[src/rtl/int_sequencer.sv]
// int_sequencer: priority interrupt controller in front of the CPU INT input.
// Synchronizes raw lines, tracks pending per source (edge or level), masks,
// picks the lowest-index eligible source and holds one request until the CPU
// accepts it, then blocks further requests until eret.
//
// Handshake: int_req is a held request. Once high it stays high, with int_id
// and int_vector frozen, until the cycle in which int_ack is sampled high.
// int_ack outside REQ and eret outside SERVICE are ignored.
module int_sequencer #(
    parameter int          N_SRC      = 8,
    parameter logic [31:0] VEC_BASE   = 32'h0000_0004,
    parameter int          VEC_STRIDE = 8
) (
    input  logic             clk,
    input  logic             reset,
    input  logic [N_SRC-1:0] irq_in,
    input  logic             cfg_we,
    input  logic [1:0]       cfg_addr,
    input  logic [31:0]      cfg_wdata,
    output logic [31:0]      cfg_rdata,
    output logic             int_req,
    input  logic             int_ack,
    input  logic             eret,
    output logic [3:0]       int_id,
    output logic [31:0]      int_vector,
    output logic [1:0]       state_dbg
);

    typedef enum logic [1:0] {
        S_IDLE    = 2'd0,
        S_REQ     = 2'd1,
        S_SERVICE = 2'd2
    } state_t;

    state_t           state, state_next;
    logic [N_SRC-1:0] sync1, sync2, prev;
    logic [N_SRC-1:0] mask, pending, edge_sel;
    logic [N_SRC-1:0] eligible, edge_set, w1c, ack_clr, pending_next;
    logic             ie, ie_next;
    logic [3:0]       id_next, winner;
    logic             ack_fire;
    logic             unused_wdata;

    assign unused_wdata = ^cfg_wdata;

    // Two-flop synchronizer plus one-cycle history for rising-edge detection.
    always_ff @(posedge clk or negedge reset) begin
        if (!reset) begin
            sync1 <= '0;
            sync2 <= '0;
            prev  <= '0;
        end else begin
            sync1 <= irq_in;
            sync2 <= sync1;
            prev  <= sync2;
        end
    end

    assign eligible = pending & mask;
    assign edge_set = sync2 & ~prev;
    assign w1c      = (cfg_we && cfg_addr == 2'd1) ? cfg_wdata[N_SRC-1:0] : '0;

    // Lowest set index wins; scanning downward lets the lowest index overwrite.
    always_comb begin
        winner = 4'd0;
        for (int i = N_SRC - 1; i >= 0; i--) begin
            if (eligible[i]) winner = 4'(i);
        end
    end

    // Next state, request latch and IE update.
    always_comb begin
        state_next = state;
        id_next    = int_id;
        ie_next    = ie;
        ack_fire   = 1'b0;
        case (state)
            S_IDLE: begin
                if (ie && (eligible != '0)) begin
                    state_next = S_REQ;
                    id_next    = winner;
                end
            end
            S_REQ: begin
                if (int_ack) begin
                    state_next = S_SERVICE;
                    ie_next    = 1'b0;
                    ack_fire   = 1'b1;
                end
            end
            S_SERVICE: begin
                if (eret) begin
                    state_next = S_IDLE;
                    ie_next    = 1'b1;
                end
            end
            default: state_next = S_IDLE;
        endcase
        // Software may only change IE while nothing is requested or in service.
        if (cfg_we && cfg_addr == 2'd3 && state == S_IDLE) ie_next = cfg_wdata[0];
    end

    // Acceptance clears only the accepted source; a same-cycle edge still sets it.
    always_comb begin
        ack_clr = '0;
        for (int i = 0; i < N_SRC; i++) begin
            ack_clr[i] = ack_fire && (int_id == 4'(i));
        end
        pending_next = (edge_sel & ((pending & ~(w1c | ack_clr)) | edge_set))
                     | (~edge_sel & sync2);
    end

    // Controller state, configuration and pending registers.
    always_ff @(posedge clk or negedge reset) begin
        if (!reset) begin
            state    <= S_IDLE;
            int_id   <= 4'd0;
            ie       <= 1'b1;
            mask     <= '0;
            edge_sel <= '0;
            pending  <= '0;
        end else begin
            state   <= state_next;
            int_id  <= id_next;
            ie      <= ie_next;
            pending <= pending_next;
            if (cfg_we && cfg_addr == 2'd0) mask     <= cfg_wdata[N_SRC-1:0];
            if (cfg_we && cfg_addr == 2'd2) edge_sel <= cfg_wdata[N_SRC-1:0];
        end
    end

    // Register read mux; unused bits read as zero.
    always_comb begin
        cfg_rdata = 32'd0;
        case (cfg_addr)
            2'd0: cfg_rdata = 32'(mask);
            2'd1: cfg_rdata = 32'(pending);
            2'd2: cfg_rdata = 32'(edge_sel);
            2'd3: cfg_rdata = {24'd0, int_id, 2'b00, (state == S_SERVICE), ie};
            default: cfg_rdata = 32'd0;
        endcase
    end

    assign int_req    = (state == S_REQ);
    assign int_vector = VEC_BASE + 32'(int_id) * 32'(VEC_STRIDE);
    assign state_dbg  = state;

endmodule
[config.mk]
export PLATFORM = ihp-sg13g2
export DESIGN_NAME = int_sequencer
export DESIGN_NICKNAME = d
export VERILOG_FILES = /design/src/rtl/int_sequencer.sv
export SDC_FILE = /design/constraint.sdc
export NUM_CORES = 1
export LEC_CHECK = 0
export BUFFER_PORTS_ARGS = -buffer_cell sg13g2_buf_2
export CAP_MARGIN = 20
export CORE_UTILIZATION = 50
export CTS_BUF_LIST = sg13g2_buf_4 sg13g2_buf_8
export DETAILED_ROUTE_END_ITERATION = 8
export PLACE_DENSITY = 0.83
export SYNTH_ARGS = -nofsm -noshare
export SYNTH_HDL_FRONTEND = slang
export SYNTH_SLANG_ARGS = --single-unit
[constraint.sdc]
create_clock -name clk -period 1.1 [get_ports clk]
set_clock_uncertainty 0.15 [all_clocks]
set_input_delay 0 -clock clk [delete_from_list [all_inputs] [get_ports clk]]
set_output_delay 0 -clock clk [all_outputs]
set_load 0.005 [all_outputs]
## Yosys cells after proc, flatten, opt, wreduce, memory -nomap -nowiden

Index checks and enable logic that the tools add are counted.
W data, S select, Z words.

| storage, ports and cells | value |
|---|---|
| input bits | 47 |
| output and inout bits | 71 |
| register bits | 55 |
| logic and storage cells | 80 |

| operators by class | value |
|---|---|
| multiplexer cells | 20 |
| add/subtract/negate cells | 1 |
| equality and inequality tests | 17 |
| reductions and logical operators | 22 |
| bitwise operators | 11 |

Operators with widths:

| operator | number |
|---|---|
| $pmux W32 S4 | 1 |
| $and A8 B8 Y8 | 5 |
| $mux W4 | 7 |
| $not A8 Y8 | 3 |
| $or A8 B8 Y8 | 3 |
| $eq A4 B3 Y1 const B | 4 |
| $logic_and A1 B1 Y1 | 14 |
| $add A3 B7 Y8 const A | 1 |
| $eq A4 B2 Y1 const B | 2 |
| $mux W8 | 1 |
| $reduce_bool A8 Y1 | 1 |
| $eq A2 B2 Y1 const B | 3 |
| $mux W2 | 3 |
| $pmux W2 S3 | 1 |
| $reduce_and A3 Y1 | 2 |
| $mux W1 | 5 |
| $eq A2 B1 Y1 const B | 2 |
| $eq A4 B1 Y1 const B | 1 |
| $logic_not A2 Y1 | 2 |
| $logic_not A4 Y1 | 1 |
| $ne A2 B2 Y1 const B | 2 |
| $mux W3 | 1 |
| $ne A3 B1 Y1 const B | 1 |
| $ne A3 B3 Y1 const B | 1 |
| other kinds (4) | 4 |

## Longest topological paths before layout

Gate-level depths: netlist (run 1).

| logic depth | value |
|---|---|
| depth after elaboration | 9 |
| mapped depth | 5 |
| depth with buffers taken out | 4 |

## Worst setup path before layout (run 1)

Ideal clock, no wire load.

| path | value |
|---|---|
| path kind | register to register |
| start point | register state[0], in the netlist state_dbg[0] |
| end point | register pending[6] |
| library setup time | 119 ps |
| clock period less this slack | 993 ps |
| setup slack | 107 ps |
| buffers on the path | 0 |
| cell stages (with the launch flop) | 5 |
| data required time | 831 ps |
| arrival | 724 ps |
| cell sequence | dfrbpq_1 nand3b_1 nor2_1 a221oi_1 a21o_1 |

| between the ends | value |
|---|---|
| longest elaborated chain between the ends | 9 |

RTL lines:

| item | line | RTL |
|---|---|---|
| start: declaration | 35 | `state_t state, state_next;` |
| start signal: assignment | 123 | `state <= state_next;` |
| $eq A2 B1 Y1 | 77 | `case (state)` |
| $mux W1 | 77 |  |
| $logic_and A1 B1 Y1 | 107 | `ack_clr[i] = ack_fire && (int_id == 4'(i));` |
| $or A8 B8 Y8 | 109 | `pending_next = (edge_sel & ((pending & ~(w1c \| ack_clr)) \| edge_set))` |
| $not A8 Y8 | 109 |  |
| $and A8 B8 Y8 | 109 |  |
| $or A8 B8 Y8 | 109 |  |
| $and A8 B8 Y8 | 109 |  |
| $or A8 B8 Y8 | 110 | `\| (~edge_sel & sync2);` |
| net pending_next[6] | 38 | `logic [N_SRC-1:0] eligible, edge_set, w1c, ack_clr, pending_next;` |
| end signal: assignment | 126 | `pending <= pending_next;` |
| end: declaration | 37 | `logic [N_SRC-1:0] mask, pending, edge_sel;` |

The timed path passes the listed nets, and every way through them passes these cells.
A chain may end at the register's enable or synchronous reset.

## Worst setup path in the final report (run 1)

| path | value |
|---|---|
| start point | input cfg_addr[0] |
| end point | register mask[4] |

| between the ends | value |
|---|---|
| longest elaborated chain between the ends | 2 |

RTL lines:

| item | line | RTL |
|---|---|---|
| start: declaration | 18 | `input logic [1:0] cfg_addr,` |
| $logic_not A2 Y1 | 127 | `if (cfg_we && cfg_addr == 2'd0) mask <= cfg_wdata[N_SRC-1:0];` |
| $logic_and A1 B1 Y1 | 127 |  |
| end signal: assignment | 127 |  |
| end: declaration | 37 |  |

No other way between the ends.

==> results.json, run 1 <==
{
  "tns_ns": 0,
  "r2r-start": "state_dbg[1]",
  "syn_area_sq_um": 4550,
  "clockRootBuffer": "buf_4",
  "vias": 1849,
  "yosysTopAreaCell": "dfrbpq_1",
  "io_buffers": 39,
  "dr.pass1.iters": 4,
  "hold_viol": 0,
  "slew_viol_final": 0,
  "grt_max_degree": 9,
  "grt_pass1_wl_um": 13600,
  "grt-ovfl-total": 0,
  "synth_warnings": 1,
  "relSlewSlack_pct": 77.6,
  "fin_area_sq_um": 5610,
  "dieArea_sq_um": 17000,
  "antenna_found_initial": 0,
  "die_x_um": 130,
  "reg2reg_slack_ns": 0.04,
  "chipHeight_um": 130,
  "power_leakage_nw": 229,
  "setup_viol": 0,
  "period_minus_slack_ns": 1.07,
  "fin_util_pct": 65.0,
  "clock-sinks": 54,
  "rsz0062_at_grt": "true",
  "diodes": 0,
  "drc": 0,
  "synth_seq_area_share_pct": 58.1,
  "taps": 0,
  "avgRoutedWirePerCell_um": 26.7,
  "crit_path_start_kind": "primary input",
  "drt_wl_total_um": 8930,
  "layout.nets": 381,
  "path_max_fanout": 6,
  "rows": 24,
  "clockBufferDepth": 2,
  "yosysMostFrequentCell": "buf_1",
  "critical_path_arrival_ns": 1.04,
  "crit_path_start": "cfg_addr[0]",
  "hold_start": "sync1[2]",
  "peakVddDrop_uv": 11100,
  "grt_usage_pct": 7.17,
  "drive_gt1_share_pct": 18.9,
  "drv_fanout": 0,
  "drt_iter0_drc": 152,
  "final_antenna_net_count": 0,
  "max_freq_ghz": 0.935,
  "area_growth_pct": 23.2,
  "h-tree-depth": 3,
  "pwr_density_cell_nw_per_um2": 869,
  "crit_type": "primary input to register",
  "status": "completed",
  "critPathCaptureType": "register",
  "start_util_pct": 52.8,
  "worstPathRequired_ns": 1.07,
  "place.gp.congestion": 0.536,
  "insertion_delay_ns": 0.23,
  "synth_top_area_share_pct": 58.1,
  "whs_ns": 0.0468,
  "dpl.hpwl_um": 6810,
  "ioPinCount": 118,
  "fillerInstances": 395,
  "fp.coreArea_sq_um": 8620,
  "cts_tree": "done",
  "synth_common_cells": "buf_1 (58), dfrbpq_1 (54), nand2_1 (28), mux2_1 (16), a221oi_1 (10)",
  "worst_pin_slew_ns": 0.561,
  "synth_area_leaders": "dfrbpq_1 (58%), buf_1 (9.3%), mux2_1 (6.4%), nand2_1 (4.5%), mux4_1 (4.2%)",
  "ys_ff_latch": 54,
  "cts_inserted_buffers": 9,
  "placed_area_sq_um": 5030,
  "syn_area_per_cell_sq_um": 19.4,
  "maxCapViolCount": 0,
  "fin_total_pwr_mw": 4.87,
  "postSynth.topFlopCell": "dfrbpq_1",
  "clkTransAtPathRegs_ns": 0.05,
  "grt_pass1_vias": 1955,
  "timing.final.crit_share_pct": 97.2,
  "netlist_instances": 235,
  "synth_cell_types": 25,
  "via_per_inst": 5.54,
  "min_path_type": "register to register"
}
## cell type report
cell class	instances	area, sq um	share of cell area, %
clock buffer	9	131	2.33
clock inverter	2	10.9	0.194
inverter	6	34.5	0.615
multi-input combinational	113	1380	24.7
sequential	54	2650	47.2
tie	54	392	6.99
timing repair buffer	96	1010	18.0
## repair_timing
item / CTS / global route
pin swaps: 0 / 8
setup endpoints to repair: 1 / 12
hold buffers: 23 / 0
setup buffers: 0 / 6
hold endpoints to repair: 44 / 0
gates resized for setup: 1 / 5
## worst max-delay path: stages
cell           delay (ns)
buf_2                0.08
dlygate4sd3_1        0.42
nor3_2               0.23
buf_8                0.15
mux2_1               0.16
## kinds of logic after synthesis
group                  count (synthesis)  share of synthesized area, %
AO/OA/AOI/OAI                         39                          9.92
other                                  2                         0.319
buffers and inverters                 66                          11.3
flip-flops                            54                          58.1
AND/OR/NAND/NOR                       53                          9.73
multiplexers                          21                          10.6
## flip-flops by register name (all words and copies together) (netlist names)
signal and flops:
prev 8, sync1 8, sync2 8, mask 8, int_id 3, state_dbg 2
pending 8, ie 1, edge_sel 8
## per-stage QoR
step	cells	setup WS, ns
after floorplan	287	0.107
after global placement	294	-0.0159
after detailed placement	294	-0.0430
after CTS	328	0.0232
after global routing	334	-0.0159
final	334	0.0303
## placed cells by master (no fill, tap or decap), drive strengths merged, types with 5 or more instances in the layout
master	count
dfrbpq	54
buf	82
mux2	16
dlygate4sd3	23
inv	8
a21o	9
nand2	28
a21oi	6
a22oi	6
o21ai	8
and2	5
a221oi	10
mux4	5
tielo	53
## per-layer routing
metal	vias up	wire length (um)	global-route usage [%]
Metal5	-	0	0
Metal1	958	-	-
Metal2	839	4540	18.3
Metal4	0	336	0
Metal3	52	4050	11.2
## path summary, 6_finish.rpt
check	cells after the start	to
worst max-delay path	5	mask[4]
worst min-delay path	0	sync2[2]
worst max register to register	5	pending[6]
worst min register to register	0	sync2[2]
max in group asynchronous	4	prev[1]
min in group asynchronous	2	sync1[3]
## report_power, final
group / total [mW] / switching, mW / internal, mW
Combinational: 0.982 / 0.468 / 0.513
Sequential: 3.19 / 0.191 / 3.00
Clock: 0.696 / 0.389 / 0.307
Total: 4.87 / 1.05 / 3.82
Note: power is estimated with default switching activity, not from simulation.
==> inputs of run 2 (changes only) <==
--- a/config.mk
+++ b/config.mk
@@ -10,7 +10,7 @@
 export CORE_UTILIZATION = 50
 export CTS_BUF_LIST = sg13g2_buf_4 sg13g2_buf_8
 export DETAILED_ROUTE_END_ITERATION = 8
-export PLACE_DENSITY = 0.83
+export PLACE_DENSITY = 0.86
 export SYNTH_ARGS = -nofsm -noshare
 export SYNTH_HDL_FRONTEND = slang
 export SYNTH_SLANG_ARGS = --single-unit
==> run 2 against run 1 <==
Global-route usage down 0.16 points. Maximum frequency up 3.6%. Routed wire length down 3.4%. Worst hold slack worse by 0.012 ns. Non-clock buffer count down 3. Clock power about the same. First-iteration DRC count down 16%. Register-to-register slack better by 0.04 ns. Critical path depth down 1. Final cell count down 0.90%. Core utilization down 0.13 points. Worst setup slack better by 0.038 ns.
==> results.json, run 2 (synthesized netlist as in run 1, its figures left out) <==
{
  "status": "completed",
  "clockRootBuffer": "buf_4",
  "relSlewSlack_pct": 91.9,
  "combPwrFrac_pct": 20.1,
  "drive_gt1_share_pct": 20.5,
  "cts_tree": "done",
  "grt_pass1_vias": 1868,
  "path_max_fanout": 7,
  "dr.pass1.iters": 4,
  "place.gp.congestion": 0.557,
  "crit_path_start": "state_dbg[0]",
  "pwr_density_cell_nw_per_um2": 871,
  "insertion_delay_ns": 0.24,
  "grt_usage_pct": 7.01,
  "p_sw_mw": 1.04,
  "fillerInstances": 417,
  "crit_path_start_kind": "register",
  "fin_total_pwr_mw": 4.87,
  "ioPinCount": 118,
  "taps": 0,
  "drt_iter0_drc": 128,
  "grt_max_degree": 9,
  "diodes": 0,
  "die_x_um": 130,
  "timing.final.crit_share_pct": 93.8,
  "chipHeight_um": 130,
  "worst_pin_slew_ns": 0.204,
  "r2r-start": "state_dbg[0]",
  "max_freq_ghz": 0.969,
  "swShare_pct": 21.4,
  "worstPathRequired_ns": 0.95,
  "io_buffers": 39,
  "via_per_inst": 5.45,
  "rows": 24,
  "drv_fanout": 0,
  "vias": 1805,
  "crit_type": "register to output pin",
  "drt_wl_total_um": 8620,
  "start_util_pct": 52.8,
  "fp.coreArea_sq_um": 8620,
  "fin_util_pct": 64.9,
  "hold_start": "cfg_addr[0]",
  "clkTransAtPathRegs_ns": 0.04,
  "h-tree-depth": 3,
  "hold_viol": 0,
  "grt_pass1_wl_um": 13000,
  "metal2_usage_pct": 17.6,
  "critical_path_arrival_ns": 0.88,
  "clockBufferDepth": 2,
  "slew_viol_final": 0,
  "avgRoutedWirePerCell_um": 26.0,
  "placed_area_sq_um": 5030,
  "grt-ovfl-total": 0,
  "layout.nets": 378,
  "cts_inserted_buffers": 9,
  "setup_viol": 0,
  "final_antenna_net_count": 0,
  "maxCapViolCount": 0,
  "final_common_cell": "tielo",
  "seq_power_share_pct": 65.6,
  "antenna_found_initial": 0,
  "gr-usage-metal4_pct": 0.0822,
  "critPathCaptureType": "output pin",
  "drc": 0,
  "area_growth_pct": 23.0,
  "min_path_type": "primary input to register",
  "grt.busiest_layer": "Metal2",
  "period_minus_slack_ns": 1.03,
  "layout_common_cells": "tielo (53), dfrbpq_1 (52), buf_2 (47)",
  "power_leakage_nw": 225,
  "clkPwrFrac_pct": 14.3,
  "fin_area_sq_um": 5600,
  "peakVddDrop_uv": 5940,
  "dpl.hpwl_um": 6730,
  "clock-sinks": 54,
  "dieArea_sq_um": 17000,
  "grtUsagemetal3_pct": 11.1,
  "internal-power_mw": 3.83
}
[run 2: final timing paths]
kind,end,slack [ns],cells after the start
worst max-delay path,cfg_rdata[1],0.07,4
worst min-delay path,ie,0.04,5
worst max register to register,pending[6],0.08,6
max in group asynchronous,prev[3],0.21,4
min in group asynchronous,prev[4],0.28,3
worst min register to register,sync2[7],0.05,0
[run 2: worst max-delay path, stage by stage, from the launching register on]
cell and delay (ns):
dfrbpq_1 0.21, buf_2 0.13, nor2b_2 0.04, mux4_1 0.19
buf_2 0.08
[run 2: per-stage QoR]
stage	setup slack, ns	hold WS [ns]	cells	setup TNS, ns
detailed placement	0.0418	-0.0591	296	0
CTS	0.0143	0.0141	327	0
finish	0.0679	0.0350	331	0
floorplan	0.107	-0.118	287	0
global route	-0.00524	0.0456	331	-0.00524
global placement	0.0667	-0.0593	296	0
[run 2: what timing repair did]
item	in CTS	in global routing
setup endpoints to repair	1	13
resized for setup	1	10
endpoints found under the hold margin	41	0
hold buffers	20	0
pin swaps	0	6
setup buffers	0	4
[run 2: cell type report]
type,instances,area [sq um],area share (%)
Multi-Input combinational cell,113,1390,24.8
Clock inverter,2,10.9,0.195
Tie cell,54,392,7.00
Sequential cell,54,2650,47.3
Timing Repair Buffer,93,989,17.7
Inverter,6,34.5,0.616
Clock buffer,9,131,2.33
[run 2: power by group through the flow]
stage / Combinational (mW) / Clock (mW) / Sequential, mW
global placement: 0.832 / 0 / 3.20
global route: 1.08 / 0.787 / 3.23
finish: 0.980 / 0.695 / 3.20
CTS: 0.914 / 0.725 / 3.19
floorplan: 0.519 / 0 / 3.18
detailed placement: 0.864 / 0 / 3.22
[run 2: metal layers]
metal,vias to the layer above,wire (um)
Metal1,950,-
Metal2,816,4430
Metal3,37,3910
Metal4,2,255
Metal5,-,17
